--- config.mk ---
export PLATFORM = asap7
export DESIGN_NAME = cc_branch_unit_flat
export DESIGN_NICKNAME = d
export VERILOG_FILES = /design/src/rtl/cc_branch_unit_pkg.sv /design/src/rtl/cc_branch_unit_if.sv /design/src/rtl/cc_cond_eval.sv /design/src/rtl/cc_branch_unit.sv /design/src/flat_wrapper.sv
export SDC_FILE = /design/constraint.sdc
export NUM_CORES = 1
export LEC_CHECK = 0
export ABC_AREA = 0
export BUFFER_PORTS_ARGS = -buffer_cell BUFx4_ASAP7_75t_R
export CAP_MARGIN = 20
export CORE_ASPECT_RATIO = 1.1
export CORE_UTILIZATION = 30
export CORNER = BC
export DETAILED_ROUTE_END_ITERATION = 12
export SYNTH_ARGS = -nofsm -noshare
export SYNTH_HDL_FRONTEND = slang
export SYNTH_SLANG_ARGS = --single-unit
--- constraint.sdc ---
# times in ps, capacitances in fF
create_clock -name clk -period 140 [get_ports clk]
set_input_delay 21 -clock clk [delete_from_list [all_inputs] [get_ports clk]]
set_output_delay 21 -clock clk [all_outputs]
set_load 10 [all_outputs]
--- src/rtl/cc_branch_unit_pkg.sv ---
// Shared definitions for the condition-code branch unit: branch condition
// encodings and the resolver state encoding.
package cc_branch_unit_pkg;

  localparam logic [2:0] COND_NEVER  = 3'b000;
  localparam logic [2:0] COND_ALWAYS = 3'b001;
  localparam logic [2:0] COND_Z      = 3'b010;
  localparam logic [2:0] COND_NZ     = 3'b011;
  localparam logic [2:0] COND_N      = 3'b100;
  localparam logic [2:0] COND_NN     = 3'b101;
  localparam logic [2:0] COND_POS    = 3'b110;
  localparam logic [2:0] COND_NPOS   = 3'b111;

  typedef enum logic [1:0] {
    IDLE    = 2'd0,
    WAIT_CC = 2'd1,
    RESOLVE = 2'd2
  } state_t;

  // Never/always do not look at the flags, so they never wait for them.
  function automatic logic cond_unconditional(input logic [2:0] cond);
    return cond[2:1] == 2'b00;
  endfunction

endpackage

--- src/rtl/cc_branch_unit_if.sv ---
// Bus between the comparator/control unit and the branch unit.
// master = comparator + control FSM side, slave = branch unit.
interface cc_branch_unit_if #(
  parameter int DATA_W = 16
);

  logic              CC_Z;
  logic              CC_N;
  logic              cc_load;
  logic              cc_issue;
  logic              br_req;
  logic [2:0]        br_cond;
  logic [DATA_W-1:0] br_target;
  logic              br_ack;
  logic              br_taken;
  logic              br_err;
  logic              pc_load;
  logic [DATA_W-1:0] pc_target;
  logic              flag_z;
  logic              flag_n;

  modport master (
    output CC_Z, CC_N, cc_load, cc_issue, br_req, br_cond, br_target,
    input  br_ack, br_taken, br_err, pc_load, pc_target, flag_z, flag_n
  );

  modport slave (
    input  CC_Z, CC_N, cc_load, cc_issue, br_req, br_cond, br_target,
    output br_ack, br_taken, br_err, pc_load, pc_target, flag_z, flag_n
  );

endinterface

--- src/rtl/cc_cond_eval.sv ---
// Combinational branch condition evaluator over the registered Z/N flags.
module cc_cond_eval
  import cc_branch_unit_pkg::*;
(
  input  logic [2:0] br_cond,
  input  logic       flag_z,
  input  logic       flag_n,
  output logic       cond_true
);

  // Decode the selected condition against the current flags.
  always_comb begin
    cond_true = 1'b0;
    case (br_cond)
      COND_NEVER:  cond_true = 1'b0;
      COND_ALWAYS: cond_true = 1'b1;
      COND_Z:      cond_true = flag_z;
      COND_NZ:     cond_true = ~flag_z;
      COND_N:      cond_true = flag_n;
      COND_NN:     cond_true = ~flag_n;
      COND_POS:    cond_true = ~flag_n & ~flag_z;
      COND_NPOS:   cond_true = flag_n | flag_z;
      default:     cond_true = 1'b0;
    endcase
  end

endmodule

--- src/rtl/cc_branch_unit.sv ---
// Branch resolver: keeps the comparator flags, tracks an outstanding
// flag-setting op, and resolves branch requests once the flags are current.
// A branch stuck waiting for flags is forced not-taken after TIMEOUT cycles.
// TIMEOUT must be at least 2.
module cc_branch_unit
  import cc_branch_unit_pkg::*;
#(
  parameter int DATA_W  = 16,
  parameter int TIMEOUT = 8
) (
  input logic            clk,
  input logic            rst,
  cc_branch_unit_if.slave bus
);

  localparam int              CNT_W    = (TIMEOUT > 1) ? $clog2(TIMEOUT) : 1;
  localparam logic [CNT_W-1:0] CNT_LAST = CNT_W'(TIMEOUT - 1);

  state_t            state_q, state_d;
  logic [CNT_W-1:0]  cnt_q, cnt_d;
  logic              tmo_q, tmo_d;
  logic [2:0]        cond_q, cond_d;
  logic [DATA_W-1:0] tgt_q, tgt_d;
  logic              flag_z_q, flag_n_q;
  logic              pending_q;
  logic              cond_true;

  // Flag register: captures the comparator flags whenever they are strobed.
  always_ff @(posedge clk or posedge rst) begin
    if (rst) begin
      flag_z_q <= 1'b0;
      flag_n_q <= 1'b0;
    end else if (bus.cc_load) begin
      // NOTE: non-blocking so every register here samples pre-edge values,
      // independent of the order the always blocks are evaluated in.
      flag_z_q <= bus.CC_Z;
      flag_n_q <= bus.CC_N;
    end
  end

  // Pending bit: a newly issued op wins over a load in the same cycle.
  always_ff @(posedge clk or posedge rst) begin
    if (rst) begin
      pending_q <= 1'b0;
    end else begin
      pending_q <= bus.cc_issue | (pending_q & ~bus.cc_load);
    end
  end

  cc_cond_eval u_cond_eval (
    .br_cond   (cond_q),
    .flag_z    (flag_z_q),
    .flag_n    (flag_n_q),
    .cond_true (cond_true)
  );

  // FSM state plus captured branch context and wait counter.
  always_ff @(posedge clk or posedge rst) begin
    if (rst) begin
      state_q <= IDLE;
      cnt_q   <= '0;
      tmo_q   <= 1'b0;
      cond_q  <= COND_NEVER;
      tgt_q   <= '0;
    end else begin
      state_q <= state_d;
      cnt_q   <= cnt_d;
      tmo_q   <= tmo_d;
      cond_q  <= cond_d;
      tgt_q   <= tgt_d;
    end
  end

  // Next-state logic and Moore outputs of the resolver.
  always_comb begin
    // NOTE: every variable gets a default before the case so that no path
    // leaves one unassigned, which would infer a latch.
    state_d      = state_q;
    cnt_d        = cnt_q;
    tmo_d        = tmo_q;
    cond_d       = cond_q;
    tgt_d        = tgt_q;
    bus.br_ack   = 1'b0;
    bus.br_taken = 1'b0;
    bus.br_err   = 1'b0;
    bus.pc_load  = 1'b0;

    case (state_q)
      IDLE: begin
        if (bus.br_req) begin
          cond_d = bus.br_cond;
          tgt_d  = bus.br_target;
          tmo_d  = 1'b0;
          if (cond_unconditional(bus.br_cond) || (!pending_q && !bus.cc_issue)) begin
            state_d = RESOLVE;
          end else begin
            state_d = WAIT_CC;
            cnt_d   = '0;
          end
        end
      end

      WAIT_CC: begin
        if (bus.cc_load && !bus.cc_issue) begin
          // Flags land at this same edge, so RESOLVE sees them.
          state_d = RESOLVE;
        end else if (bus.cc_load) begin
          // A newer op superseded these flags: restart the wait.
          cnt_d = '0;
        end else if (cnt_q == CNT_LAST) begin
          state_d = RESOLVE;
          tmo_d   = 1'b1;
        end else begin
          cnt_d = cnt_q + 1'b1;
        end
      end

      RESOLVE: begin
        bus.br_ack   = 1'b1;
        bus.br_taken = cond_true & ~tmo_q;
        bus.br_err   = tmo_q;
        bus.pc_load  = cond_true & ~tmo_q;
        tmo_d        = 1'b0;
        state_d      = IDLE;
      end

      default: state_d = IDLE;
    endcase
  end

  assign bus.pc_target = tgt_q;
  assign bus.flag_z    = flag_z_q;
  assign bus.flag_n    = flag_n_q;

endmodule

--- src/flat_wrapper.sv ---
// flat-port wrapper written by rule: the top's interface ports become plain ports
module cc_branch_unit_flat import cc_branch_unit_pkg::*;
#(
  parameter int DATA_W  = 16,
  parameter int TIMEOUT = 8
)
  (clk, rst, bus_CC_Z, bus_CC_N, bus_cc_load, bus_cc_issue, bus_br_req, bus_br_cond, bus_br_target, bus_br_ack, bus_br_taken, bus_br_err, bus_pc_load, bus_pc_target, bus_flag_z, bus_flag_n);
  cc_branch_unit_if #(.DATA_W(DATA_W)) bus_i ();
  input logic clk;
  input logic rst;
  input wire logic [$bits(bus_i.CC_Z)-1:0] bus_CC_Z;
  input wire logic [$bits(bus_i.CC_N)-1:0] bus_CC_N;
  input wire logic [$bits(bus_i.cc_load)-1:0] bus_cc_load;
  input wire logic [$bits(bus_i.cc_issue)-1:0] bus_cc_issue;
  input wire logic [$bits(bus_i.br_req)-1:0] bus_br_req;
  input wire logic [$bits(bus_i.br_cond)-1:0] bus_br_cond;
  input wire logic [$bits(bus_i.br_target)-1:0] bus_br_target;
  output wire logic [$bits(bus_i.br_ack)-1:0] bus_br_ack;
  output wire logic [$bits(bus_i.br_taken)-1:0] bus_br_taken;
  output wire logic [$bits(bus_i.br_err)-1:0] bus_br_err;
  output wire logic [$bits(bus_i.pc_load)-1:0] bus_pc_load;
  output wire logic [$bits(bus_i.pc_target)-1:0] bus_pc_target;
  output wire logic [$bits(bus_i.flag_z)-1:0] bus_flag_z;
  output wire logic [$bits(bus_i.flag_n)-1:0] bus_flag_n;
  assign bus_i.CC_Z = bus_CC_Z;
  assign bus_i.CC_N = bus_CC_N;
  assign bus_i.cc_load = bus_cc_load;
  assign bus_i.cc_issue = bus_cc_issue;
  assign bus_i.br_req = bus_br_req;
  assign bus_i.br_cond = bus_br_cond;
  assign bus_i.br_target = bus_br_target;
  assign bus_br_ack = bus_i.br_ack;
  assign bus_br_taken = bus_i.br_taken;
  assign bus_br_err = bus_i.br_err;
  assign bus_pc_load = bus_i.pc_load;
  assign bus_pc_target = bus_i.pc_target;
  assign bus_flag_z = bus_i.flag_z;
  assign bus_flag_n = bus_i.flag_n;
  cc_branch_unit #(.DATA_W(DATA_W), .TIMEOUT(TIMEOUT)) u_core (.clk(clk), .rst(rst), .bus(bus_i));
endmodule
==> implementation parameters, run 1 <==
Parameter                              Value

Global route
  Global routing usage on M2 ... 11.56%
  Vias in the first global route ... 1892
  Pin count of the biggest net entering global routing ... 23
  Global-route congestion overflow total ... 0
  M4 layer usage reported by global route ... 1.809%
  Global-route wire length before repair ... 816 um
  Overall Global Routing Usage ... 5.677%
  M3 global-route usage ... 11.59%
  Layer with the highest usage ... M3

Yosys
  Yosys warning total ... 1
  Cells after Synth ... 150
  Flops & latches, synth ... 28
  Count of distinct cell types in the synthesized netlist ... 27
  Sequential share of the synthesized area ... 49.86%
  Syn Std Cell Area ... 21.29 um2
  Average cell area after synthesis ... 0.1419 um2

Min path
  Worst min-delay path category ... input pin to asynchronous set/reset pin

Routing
  DRC violation count after routing ... 0
  Wirelength, routed ... 479 um
  Via-per-instance ratio ... 5.181
  Detail Route Antenna Nets ... 0
  Vias after detailed routing ... 1777
  Post-detailed-route wirelength per cell ... 1.397 um
  DRT iter0 DRCs ... 26
  Detailed-routing iteration count for the pre-antenna-repair pass ... 3

Layout
  Antenna Diode Count ... 0
  Fraction of layout cells with a size suffix above 1 ... 56.27%
  Synth-to-layout area growth ... 66.51%
  Final core utilization ... 51.33%
  Number of nets in the layout ... 306

STA
  Worst Max-Slew Pin Slew ... 43.09 ps
  Max frequency ... 4708 MHz
  Final period utilization ... 151.7%
  Final max-slew violation count ... 0
  Setup Viol. Count Final ... 30
  Headroom to the max-slew limit ... 86.54%
  Tightest hold margin ... 9.282 ps
  Worst setup skew after layout ... 3.251 ps
  Post-layout minimum cycle time ... 212.4 ps
  Minimum setup slack in the final design ... -72.39 ps
  Unrepaired setup endpoints after global routing ... yes
  Hold Vio Cnt, Final ... 0

CTS
  Cell chosen for the clock root ... BUFx2_ASAP7_75t_R
  TritonCTS Buffers ... 3
  TritonCTS clock tree ... done
  H-tree levels ... 1
  Clock input transition at the sequential cells of the worst setup and hold paths ... 36 ps
  Longest Clk Path Bufs ... 2
  Clock net sink count ... 28
  Clock network latency to the later pin of the worst-skew pair ... 38 ps

Critical path
  Source of the critical timing path ... u_core.bus.flag_n
  Element type at the critical path end ... output port
  CP cell instances ... INVx3 -> AND3x1 -> OA31x2 -> OA211x2 -> BUFx6f
  Worst stage delay on the critical path ... 59 ps
  Critical R2R Launch ... u_core.state_q[0]
  Required time worst endpoint ... 119 ps
  Worst Path Arrival ... 191 ps
  Critical Path Fanout Max ... 4
  Library cell contributing the largest single delay on the critical path ... DFFASRHQNx1_ASAP7_75t_R
  Setup CP Type ... flip-flop to output port
  Worst Setup Start Kind ... flip-flop

Flow run
  Maxcap violations ... 0

Floorplanning
  Core area ... 69.05 um2
  Initial core utilization ... 30.83%
  Y dimension of the die ... 10.83 um
  Top Ports ... 48
  Die area ... 108.7 um2
  Horizontal die dimension ... 10.03 um
  Number of standard-cell rows in the floorplan ... 32

Place
  Global placement routability congestion ... 0.5055
  Number of input and output port buffers inserted ... 47
  Placed wire-length estimate ... 349.2 um
  Setup slack after placement ... -28.11 ps

Power
  Power density relative to cell area ... 61200 nW/um2
  Total chip power ... 2.169 mW
  Cell leakage power ... 19.89 nW
  Worst IR drop on VDD ... 0.009014 V

Status
  Status ... finished with violations
  Failing checks ... setup timing
layout by cell type, fill, tap and decap left out:
cell type	count
INVx3_ASAP7_75t_R	4
OA31x2_ASAP7_75t_R	1
OAI21x1_ASAP7_75t_R	1
AO21x2_ASAP7_75t_R	1
TIEHIx1_ASAP7_75t_R	28
AND4x1_ASAP7_75t_R	3
NAND2x1_ASAP7_75t_R	2
AOI211x1_ASAP7_75t_R	3
AND3x4_ASAP7_75t_R	1
BUFx6f_ASAP7_75t_R	26
INVx2_ASAP7_75t_R	8
BUFx3_ASAP7_75t_R	28
AOI22x1_ASAP7_75t_R	1
AO21x1_ASAP7_75t_R	21
AND2x2_ASAP7_75t_R	2
NAND2x2_ASAP7_75t_R	1
OR2x2_ASAP7_75t_R	1
INVx1_ASAP7_75t_R	20
OA211x2_ASAP7_75t_R	1
AND2x4_ASAP7_75t_R	2
AOI21x1_ASAP7_75t_R	1
DFFASRHQNx1_ASAP7_75t_R	28
BUFx4f_ASAP7_75t_R	1
BUFx4_ASAP7_75t_R	26
OAI22x1_ASAP7_75t_R	1
BUFx12f_ASAP7_75t_R	1
AND3x1_ASAP7_75t_R	6
OA22x2_ASAP7_75t_R	1
BUFx2_ASAP7_75t_R	26
AO211x2_ASAP7_75t_R	2
OA21x2_ASAP7_75t_R	24
NOR2x1_ASAP7_75t_R	1
OR4x1_ASAP7_75t_R	2
OR3x1_ASAP7_75t_R	4
layer usage:
| layer | wire (um) | vias up |
|---|---|---|
| M7 | 0 | - |
| M5 | 26 | 0 |
| M6 | 0 | 0 |
| M2 | 176 | 945 |
| M3 | 239 | 78 |
| M4 | 37 | 25 |
| M1 | - | 729 |
layout make-up:
cell class | instances | area [um2]
inverter | 31 | 1.560
tap | 64 | 1.866
multi-input combinational | 83 | 8.938
timing repair buffer | 105 | 10.95
clock inverter | 1 | 0.07290
fill | 392 | 33.61
tie | 28 | 1.225
sequential | 28 | 10.61
clock buffer | 3 | 0.2187
registers in the layout, indices dropped and copies added (netlist names):
register / count
u_core.bus.pc_target: 16
u_core.cnt_q: 3
u_core.cond_q: 3
u_core.state_q: 2
u_core.bus.flag_n: 1
u_core.bus.flag_z: 1
u_core.pending_q: 1
u_core.tmo_q: 1
cells in the mapped netlist:
library cell              n  share of area, %
OAI22x1_ASAP7_75t_R       1              0.68
AO211x2_ASAP7_75t_R       2               2.2
OA31x2_ASAP7_75t_R        1               1.0
NAND2x2_ASAP7_75t_R       1              0.68
AOI211x1_ASAP7_75t_R      3               2.5
NAND2x1_ASAP7_75t_R       2              0.82
AND3x1_ASAP7_75t_R        6               2.5
OAI21x1_ASAP7_75t_R       1              0.55
OA211x2_ASAP7_75t_R       1              0.55
AO21x1_ASAP7_75t_R       22               9.0
AOI21x1_ASAP7_75t_R       1              0.55
AND4x1_ASAP7_75t_R        3               1.4
OA22x2_ASAP7_75t_R        1              0.68
OR4x1_ASAP7_75t_R         2              0.96
INVx2_ASAP7_75t_R         1              0.27
OR2x2_ASAP7_75t_R         1              0.41
TIEHIx1_ASAP7_75t_R       1              0.21
NOR2x1_ASAP7_75t_R        1              0.41
AND3x2_ASAP7_75t_R        1              0.48
DFFASRHQNx1_ASAP7_75t_R  28                50
BUFx2_ASAP7_75t_R         6               2.1
BUFx4f_ASAP7_75t_R        1              0.55
AND2x2_ASAP7_75t_R        4               1.6
INVx1_ASAP7_75t_R        30               6.2
OA21x2_ASAP7_75t_R       24                12
AOI22x1_ASAP7_75t_R       1              0.68
OR3x1_ASAP7_75t_R         4               1.6
cell families (layout without fill, tap and decap cells):
| group | count (synthesis) | in the layout | synth area share [%] |
|---|---|---|---|
| compound gates | 58 | 58 | 29.93 |
| flops | 28 | 28 | 49.86 |
| other cells | 1 | 28 | 0.2055 |
| buf+inv | 38 | 140 | 9.041 |
| simple gates | 25 | 25 | 10.96 |
path summary, 6_finish.rpt:
kind | end | slack (ps) | depth (start not counted)
max | bus_br_taken | -72 | 5
min | u_core.bus.pc_target[1] | 9 | 4
max reg2reg | u_core.bus.pc_target[0] | -23 | 6
min reg2reg | u_core.tmo_q | 44 | 1
max in group asynchronous | u_core.cnt_q[2] | 113 | 4
min in group clk | u_core.bus.pc_target[9] | 9 | 3
through the flow:
stage / std cells / instance area [um2] / TNS [ps]
after floorplan: 177 / 22.88 / -95.51
after global placement: 307 / 31.38 / -309.5
after detailed placement: 307 / 31.38 / -315.7
after CTS: 342 / 34.61 / -664.3
after global routing: 343 / 35.44 / -844.5
final: 343 / 35.44 / -666.1
critical path, delay by kind of cell, from the launching register on:
family | cells | cell delay, ps
flip-flops | 1 | 59
AO/OA/AOI/OAI | 2 | 44
buffers and inverters | 2 | 28
AND/OR/NAND/NOR | 1 | 20
what timing repair did:
action,CTS,global route
hold endpoints to repair,44,0
endpoints found under the setup margin,46,47
pin swaps,18,2
hold buffers,23,0
cloned,0,1
setup buffers,9,1
resized for setup,28,26
power breakdown:
part / leakage (nW) / total, mW / switching [mW] / internal (mW)
registers: 3.36 / 0.537 / 0.0598 / 0.477
clock network: 0.179 / 0.130 / 0.0959 / 0.0340
logic: 16.3 / 1.50 / 0.759 / 0.744
No activity file was read; power rests on OpenSTA's default activity.
==> inputs of run 2 (changes only) <==
- SYNTH_HIERARCHICAL: default -> 1
- SYNTH_MINIMUM_KEEP_SIZE: default -> 0
==> implementation parameters, run 2 <==
Parameter                              Value

Status
  Status ... finished with violations
  Failing checks ... setup timing

STA
  Unrepaired setup endpoints after global routing ... yes
  Tightest hold margin ... 7.327 ps
  Setup Viol. Count Final ... 28
  Headroom to the max-slew limit ... 80.89%
  Final max-slew violation count ... 0
  Max frequency ... 4447 MHz
  Final setup TNS ... -408.0 ps
  Final period utilization ... 160.6%
  Worst Max-Slew Pin Slew ... 61.14 ps
  Worst setup skew after layout ... 3.319 ps
  Minimum setup slack in the final design ... -84.88 ps
  Hold Vio Cnt, Final ... 0
  Post-layout minimum cycle time ... 224.9 ps

CTS
  TritonCTS clock tree ... done
  H-tree levels ... 1
  Clock network latency to the later pin of the worst-skew pair ... 38 ps
  Cell chosen for the clock root ... BUFx2_ASAP7_75t_R
  Longest Clk Path Bufs ... 2
  TritonCTS Buffers ... 3
  Clock input transition at the sequential cells of the worst setup and hold paths ... 34 ps
  Clock net sink count ... 28

Min path
  Worst min-delay path category ... input pin to asynchronous set/reset pin

Layout
  Max reg flops ... 16
  Final instance count without filler cells ... 295
  Most common cell after layout, fill and taps aside ... INVx1_ASAP7_75t_R
  Final non-filler cell area ... 30.78 um2
  Fraction of layout cells with a size suffix above 1 ... 54.51%
  Most frequent cells in the layout ... INVx1_ASAP7_75t_R, DFFASRHQNx1_ASAP7_75t_R, TIEHIx1_ASAP7_75t_R
  Fill cell total of the finished layout ... 340
  Final core utilization ... 47.62%
  Synth-to-layout area growth ... 54.88%
  Number of nets in the layout ... 260
  Antenna Diode Count ... 0

Place
  Placed instance count ... 285
  Number of input and output port buffers inserted ... 47
  Global placement routability congestion ... 0.5257
  Post-detailed-placement cell area ... 28.80 um2
  Placed wire-length estimate ... 287.6 um
  Setup slack after placement ... -45.09 ps

Power
  Net switching component of the power ... 0.7730 mW
  Power share of the combinational group ... 63.4%
  Power density relative to cell area ... 58790 nW/um2
  Clock group share of total power ... 8.3%
  Fraction of power consumed by sequential logic ... 28.3%
  Cell leakage power ... 17.78 nW
  Net switching share of the total power ... 42.72%
  Total chip power ... 1.810 mW
  P_int ... 1.037 mW
  Worst IR drop on VDD ... 0.009759 V

Routing
  Via-per-instance ratio ... 5.044
  Detailed-routing iteration count for the pre-antenna-repair pass ... 2
  Detail Route Antenna Nets ... 0
  DRT iter0 DRCs ... 16
  Wirelength, routed ... 381 um
  Vias after detailed routing ... 1488
  DRC violation count after routing ... 0
  Post-detailed-route wirelength per cell ... 1.292 um

Yosys
  Average cell area after synthesis ... 0.1430 um2
  Ranking of synthesized cells by instance count ... INVx1_ASAP7_75t_R, DFFASRHQNx1_ASAP7_75t_R, OA21x2_ASAP7_75t_R, OR2x2_ASAP7_75t_R, AND3x1_ASAP7_75t_R
  Top cells by area, synth ... DFFASRHQNx1_ASAP7_75t_R, OA21x2_ASAP7_75t_R, OR2x2_ASAP7_75t_R
  Sequential share of the synthesized area ... 53.41%
  Cells after Synth ... 139
  Flops & latches, synth ... 28
  Most repeated cell in the gate-level netlist after synthesis ... INVx1_ASAP7_75t_R
  Syn Std Cell Area ... 19.87 um2
  Fraction of registers with async set or reset after synthesis ... 100.0%
  Count of distinct cell types in the synthesized netlist ... 23
  Yosys top cell by area ... DFFASRHQNx1_ASAP7_75t_R
  Yosys warning total ... 34
  Flip-flop cell with the highest count after synthesis ... DFFASRHQNx1_ASAP7_75t_R
  Share of the synthesized area in the top cell type ... 53.41%

Floorplanning
  Core area ... 64.63 um2
  Die area ... 102.8 um2
  Initial core utilization ... 30.75%
  Top Ports ... 48
  Y dimension of the die ... 10.54 um
  Horizontal die dimension ... 9.760 um
  Number of standard-cell rows in the floorplan ... 31

Critical path
  Critical Path Fanout Max ... 3
  Worst Path Arrival ... 204 ps
  Setup CP Type ... flip-flop to output port
  Element type at the critical path end ... output port
  Worst Setup Start Kind ... flip-flop
  Required time worst endpoint ... 119 ps

Global route
  M3 global-route usage ... 9.182%
  M4 layer usage reported by global route ... 1.592%
  Vias in the first global route ... 1523
  Global-route wire length before repair ... 645 um
  Layer with the highest usage ... M2
  Global-route congestion overflow total ... 0
  Overall Global Routing Usage ... 4.804%
  Pin count of the biggest net entering global routing ... 29
  Global routing usage on M2 ... 11.00%

Flow run
  Maxcap violations ... 0
-- run 2: cell types whose count changed in the layout (fill, tap and decap cells not counted), sizes merged, moves of 3 or more --
cell    change
OAI21       +3
OR2        +20
BUF        -34
AO21       -21
AOI211      -3
AND4        -3
AND2        -3
-- run 2: power by group through the flow --
| stage | clock [mW] | combinational, mW | sequential (mW) |
|---|---|---|---|
| global route | 0.161 | 1.19 | 0.518 |
| finish | 0.150 | 1.15 | 0.512 |
| detailed placement | 0 | 1.04 | 0.531 |
| CTS | 0.154 | 1.10 | 0.513 |
| floorplan | 0 | 0.795 | 0.526 |
| global placement | 0 | 1.04 | 0.531 |
-- run 2: worst paths after layout --
check / end / depth (start not counted) / slack [ps] / startpoint
max: bus_br_taken / 7 / -85 / u_core/bus.flag_z
min: u_core/cnt_q[1] / 3 / 7 / rst
max reg2reg: u_core/cnt_q[0] / 5 / -13 / u_core/state_q[0]
min reg2reg: u_core/pending_q / 2 / 48 / u_core/pending_q
max in group asynchronous: u_core/bus.pc_target[13] / 3 / 117 / rst
min in group clk: u_core/pending_q / 3 / 9 / bus_cc_issue
-- run 2: logic make-up after synthesis --
family / count (synthesis) / synth area share (%)
and+or+nand+nor: 37 / 16.95
other: 1 / 0.2201
buffers and inverters: 39 / 10.34
DFF: 28 / 53.41
AOI/OAI and AO/OA: 31 / 16.58
xor gates and xnor gates: 3 / 2.494
-- run 2: routing by layer --
metal / routed length [um] / vias to the layer above
M1: - / 586
M7: 0 / -
M5: 17 / 0
M4: 26 / 27
M3: 175 / 85
M2: 161 / 790
M6: 0 / 0
-- run 2: final cells by class --
type / instances / area, um2 / share of cell area (%)
clock buffer: 4 / 0.3937 / 1.279
inverter: 32 / 1.473 / 4.784
multi-input combinational: 71 / 7.421 / 24.11
sequential: 28 / 10.61 / 34.49
tap: 62 / 1.808 / 5.874
tie: 28 / 1.225 / 3.979
timing repair buffer: 70 / 7.844 / 25.49
-- run 2: worst max-delay path, stage by stage (launching register included) --
cell and delay [ps]:
DFFASRHQNx1_ASAP7_75t_R 53, INVx3_ASAP7_75t_R 10, NOR2x1_ASAP7_75t_R 9, AND3x1_ASAP7_75t_R 13
OR3x1_ASAP7_75t_R 22, XOR2x1_ASAP7_75t_R 19, AND3x4_ASAP7_75t_R 21, BUFx6f_ASAP7_75t_R 16
-- run 2: timing repair --
| action | CTS | global route |
|---|---|---|
| setup buffers | 3 | 1 |
| pin swaps | 0 | 1 |
| hold endpoints to repair | 3 | 0 |
| hold buffers | 3 | 0 |
| gates resized for setup | 24 | 21 |
| endpoints found under the setup margin | 35 | 44 |
==> inputs of run 3 (changes only) <==
- SETUP_SLACK_MARGIN: default -> 30.0
==> implementation parameters, run 3 (synthesis results as in run 2) <==
Parameter                              Value

CTS
  Longest Clk Path Bufs ... 2
  TritonCTS clock tree ... done
  Clock network latency to the later pin of the worst-skew pair ... 38 ps
  Clock net sink count ... 28
  H-tree levels ... 1
  Cell chosen for the clock root ... BUFx2_ASAP7_75t_R
  Clock input transition at the sequential cells of the worst setup and hold paths ... 33 ps
  TritonCTS Buffers ... 3

Place
  Placed instance count ... 289
  Number of input and output port buffers inserted ... 47
  Setup slack after placement ... -45.60 ps
  Global placement routability congestion ... 0.5121
  Placed wire-length estimate ... 301 um
  Post-detailed-placement cell area ... 29.28 um2

Routing
  Detail Route Antenna Nets ... 0
  Vias after detailed routing ... 1559
  M4 layer wire length in the routed design ... 36 um
  Post-detailed-route wirelength per cell ... 1.412 um
  Length of routed wiring on M2 ... 175 um
  Detailed-routing iteration count for the pre-antenna-repair pass ... 2
  DRC violation count after routing ... 0
  Via-per-instance ratio ... 5.013
  Total length of routed M3 wires ... 211 um
  Wirelength, routed ... 439 um
  DRT iter0 DRCs ... 23

Layout
  Synth-to-layout area growth ... 67.20%
  Fraction of layout cells with a size suffix above 1 ... 58.63%
  Antenna Diode Count ... 0
  Final non-filler cell area ... 33.23 um2
  Max reg flops ... 16
  Number of nets in the layout ... 277
  Final instance count without filler cells ... 311
  Most frequent cells in the layout ... BUFx6f_ASAP7_75t_R, DFFASRHQNx1_ASAP7_75t_R, TIEHIx1_ASAP7_75t_R

Critical path
  Library cell contributing the largest single delay on the critical path ... DFFASRHQNx1_ASAP7_75t_R
  Worst setup slack for register-to-register paths ... -21 ps
  Worst reg2reg path endpoint ... u_core/bus.pc_target[14]
  Setup CP Type ... flip-flop to output port
  Critical Path Fanout Max ... 3
  Worst Path Arrival ... 202 ps
  Worst stage delay on the critical path ... 53 ps
  CP cell instances ... INVx3 -> NOR2x1 -> AND3x1 -> OR3x1 -> XOR2x1 -> AND3x4 -> BUFx6f
  Worst Setup Start Kind ... flip-flop
  Required time worst endpoint ... 119 ps
  Element type at the critical path end ... output port
  Cell depth of the worst flop-to-flop path ... 6
  Critical R2R Launch ... u_core/state_q[0]

Floorplanning
  Die area ... 102.8 um2
  Core area ... 64.63 um2
  Y dimension of the die ... 10.54 um
  Number of standard-cell rows in the floorplan ... 31
  Top Ports ... 48
  Horizontal die dimension ... 9.760 um
  Initial core utilization ... 30.75%

Power
  Clock group share of total power ... 6.0%
  Power density relative to cell area ... 58680 nW/um2
  Net switching share of the total power ... 41.48%
  Total chip power ... 1.950 mW
  Fraction of power consumed by sequential logic ... 26.5%
  Power share of the combinational group ... 67.5%
  P_int ... 1.141 mW
  Net switching component of the power ... 0.8087 mW
  Worst IR drop on VDD ... 0.009651 V
  Cell leakage power ... 20.52 nW

STA
  Unrepaired setup endpoints after global routing ... yes
  Hold Vio Cnt, Final ... 0
  Minimum setup slack in the final design ... -83.33 ps
  Tightest hold margin ... 7.770 ps
  Final period utilization ... 159.5%
  Max frequency ... 4478 MHz
  Setup Viol. Count Final ... 30
  Final max-slew violation count ... 0
  Worst Max-Slew Pin Slew ... 65.43 ps
  Post-layout minimum cycle time ... 223.3 ps
  Worst setup skew after layout ... 3.499 ps
  Headroom to the max-slew limit ... 79.55%

Min path
  Worst min-delay path category ... input pin to asynchronous set/reset pin

Global route
  Global-route congestion overflow total ... 0
  Overall Global Routing Usage ... 5.283%
  Vias in the first global route ... 1627
  Global-route wire length before repair ... 706 um
  Pin count of the biggest net entering global routing ... 29

Status
  Status ... finished with violations
  Failing checks ... setup timing

Flow run
  Maxcap violations ... 0
run 3: worst max path at each step:
stage / start / endpoint / slack (ps) / depth (start not counted)
final: u_core/bus.flag_z / bus_pc_load / -83 / 7
after detailed placement: u_core/bus.flag_z / bus_pc_load / -46 / 7
after floorplan: u_core/bus.flag_z / bus_pc_load / -60 / 7
after global routing: u_core/bus.flag_n / bus_pc_load / -90 / 7
after CTS: u_core/bus.flag_z / bus_pc_load / -85 / 7
after global placement: u_core/bus.flag_z / bus_pc_load / -44 / 7
run 3: cell type report:
cell class	instances	area (um2)
fill	341	31.41
sequential	28	10.61
timing repair buffer	87	10.26
multi-input combinational	71	7.596
tap	62	1.808
inverter	32	1.502
tie	28	1.225
clock buffer	3	0.2187
run 3: stage by stage:
stage               TNS, ps  util (%)
floorplan            -220.5         -
global placement     -295.8     45.30
detailed placement   -289.8     45.30
CTS                  -551.4     49.97
global route         -756.8     51.41
finish               -643.0     51.41
run 3: power groups by stage:
| stage | clock [mW] | combinational [mW] | sequential (mW) |
|---|---|---|---|
| finish | 0.118 | 1.32 | 0.516 |
| global route | 0.127 | 1.36 | 0.522 |
| CTS | 0.121 | 1.27 | 0.517 |
| detailed placement | 0 | 1.07 | 0.531 |
| global placement | 0 | 1.06 | 0.531 |
| floorplan | 0 | 0.800 | 0.527 |
run 3: critical path: cells and delay by family, from the launching register on:
family                    cells  cell delay (ps)
and+or+nand+nor               4               64
xor gates and xnor gates      1               19
DFF                           1               53
buffers and inverters         2               26
run 3: repair_timing:
action	in CTS	in global routing
pin swaps	3	1
endpoints found under the setup margin	47	47
hold endpoints to repair	3	0
cloned	1	1
resized for setup	58	6
hold buffers	3	0
setup buffers	9	5
run 3: metal layers:
| layer | GRT usage, % | vias to the layer above | part of all wire [%] |
|---|---|---|---|
| M7 | 0 | - | 0 |
| M6 | 0 | 0 | 0 |
| M5 | 1.742 | 0 | 3.4 |
| M4 | 2.097 | 23 | 8.2 |
| M3 | 11.10 | 70 | 48 |
| M2 | 10.78 | 848 | 40 |
| M1 | - | 618 | - |
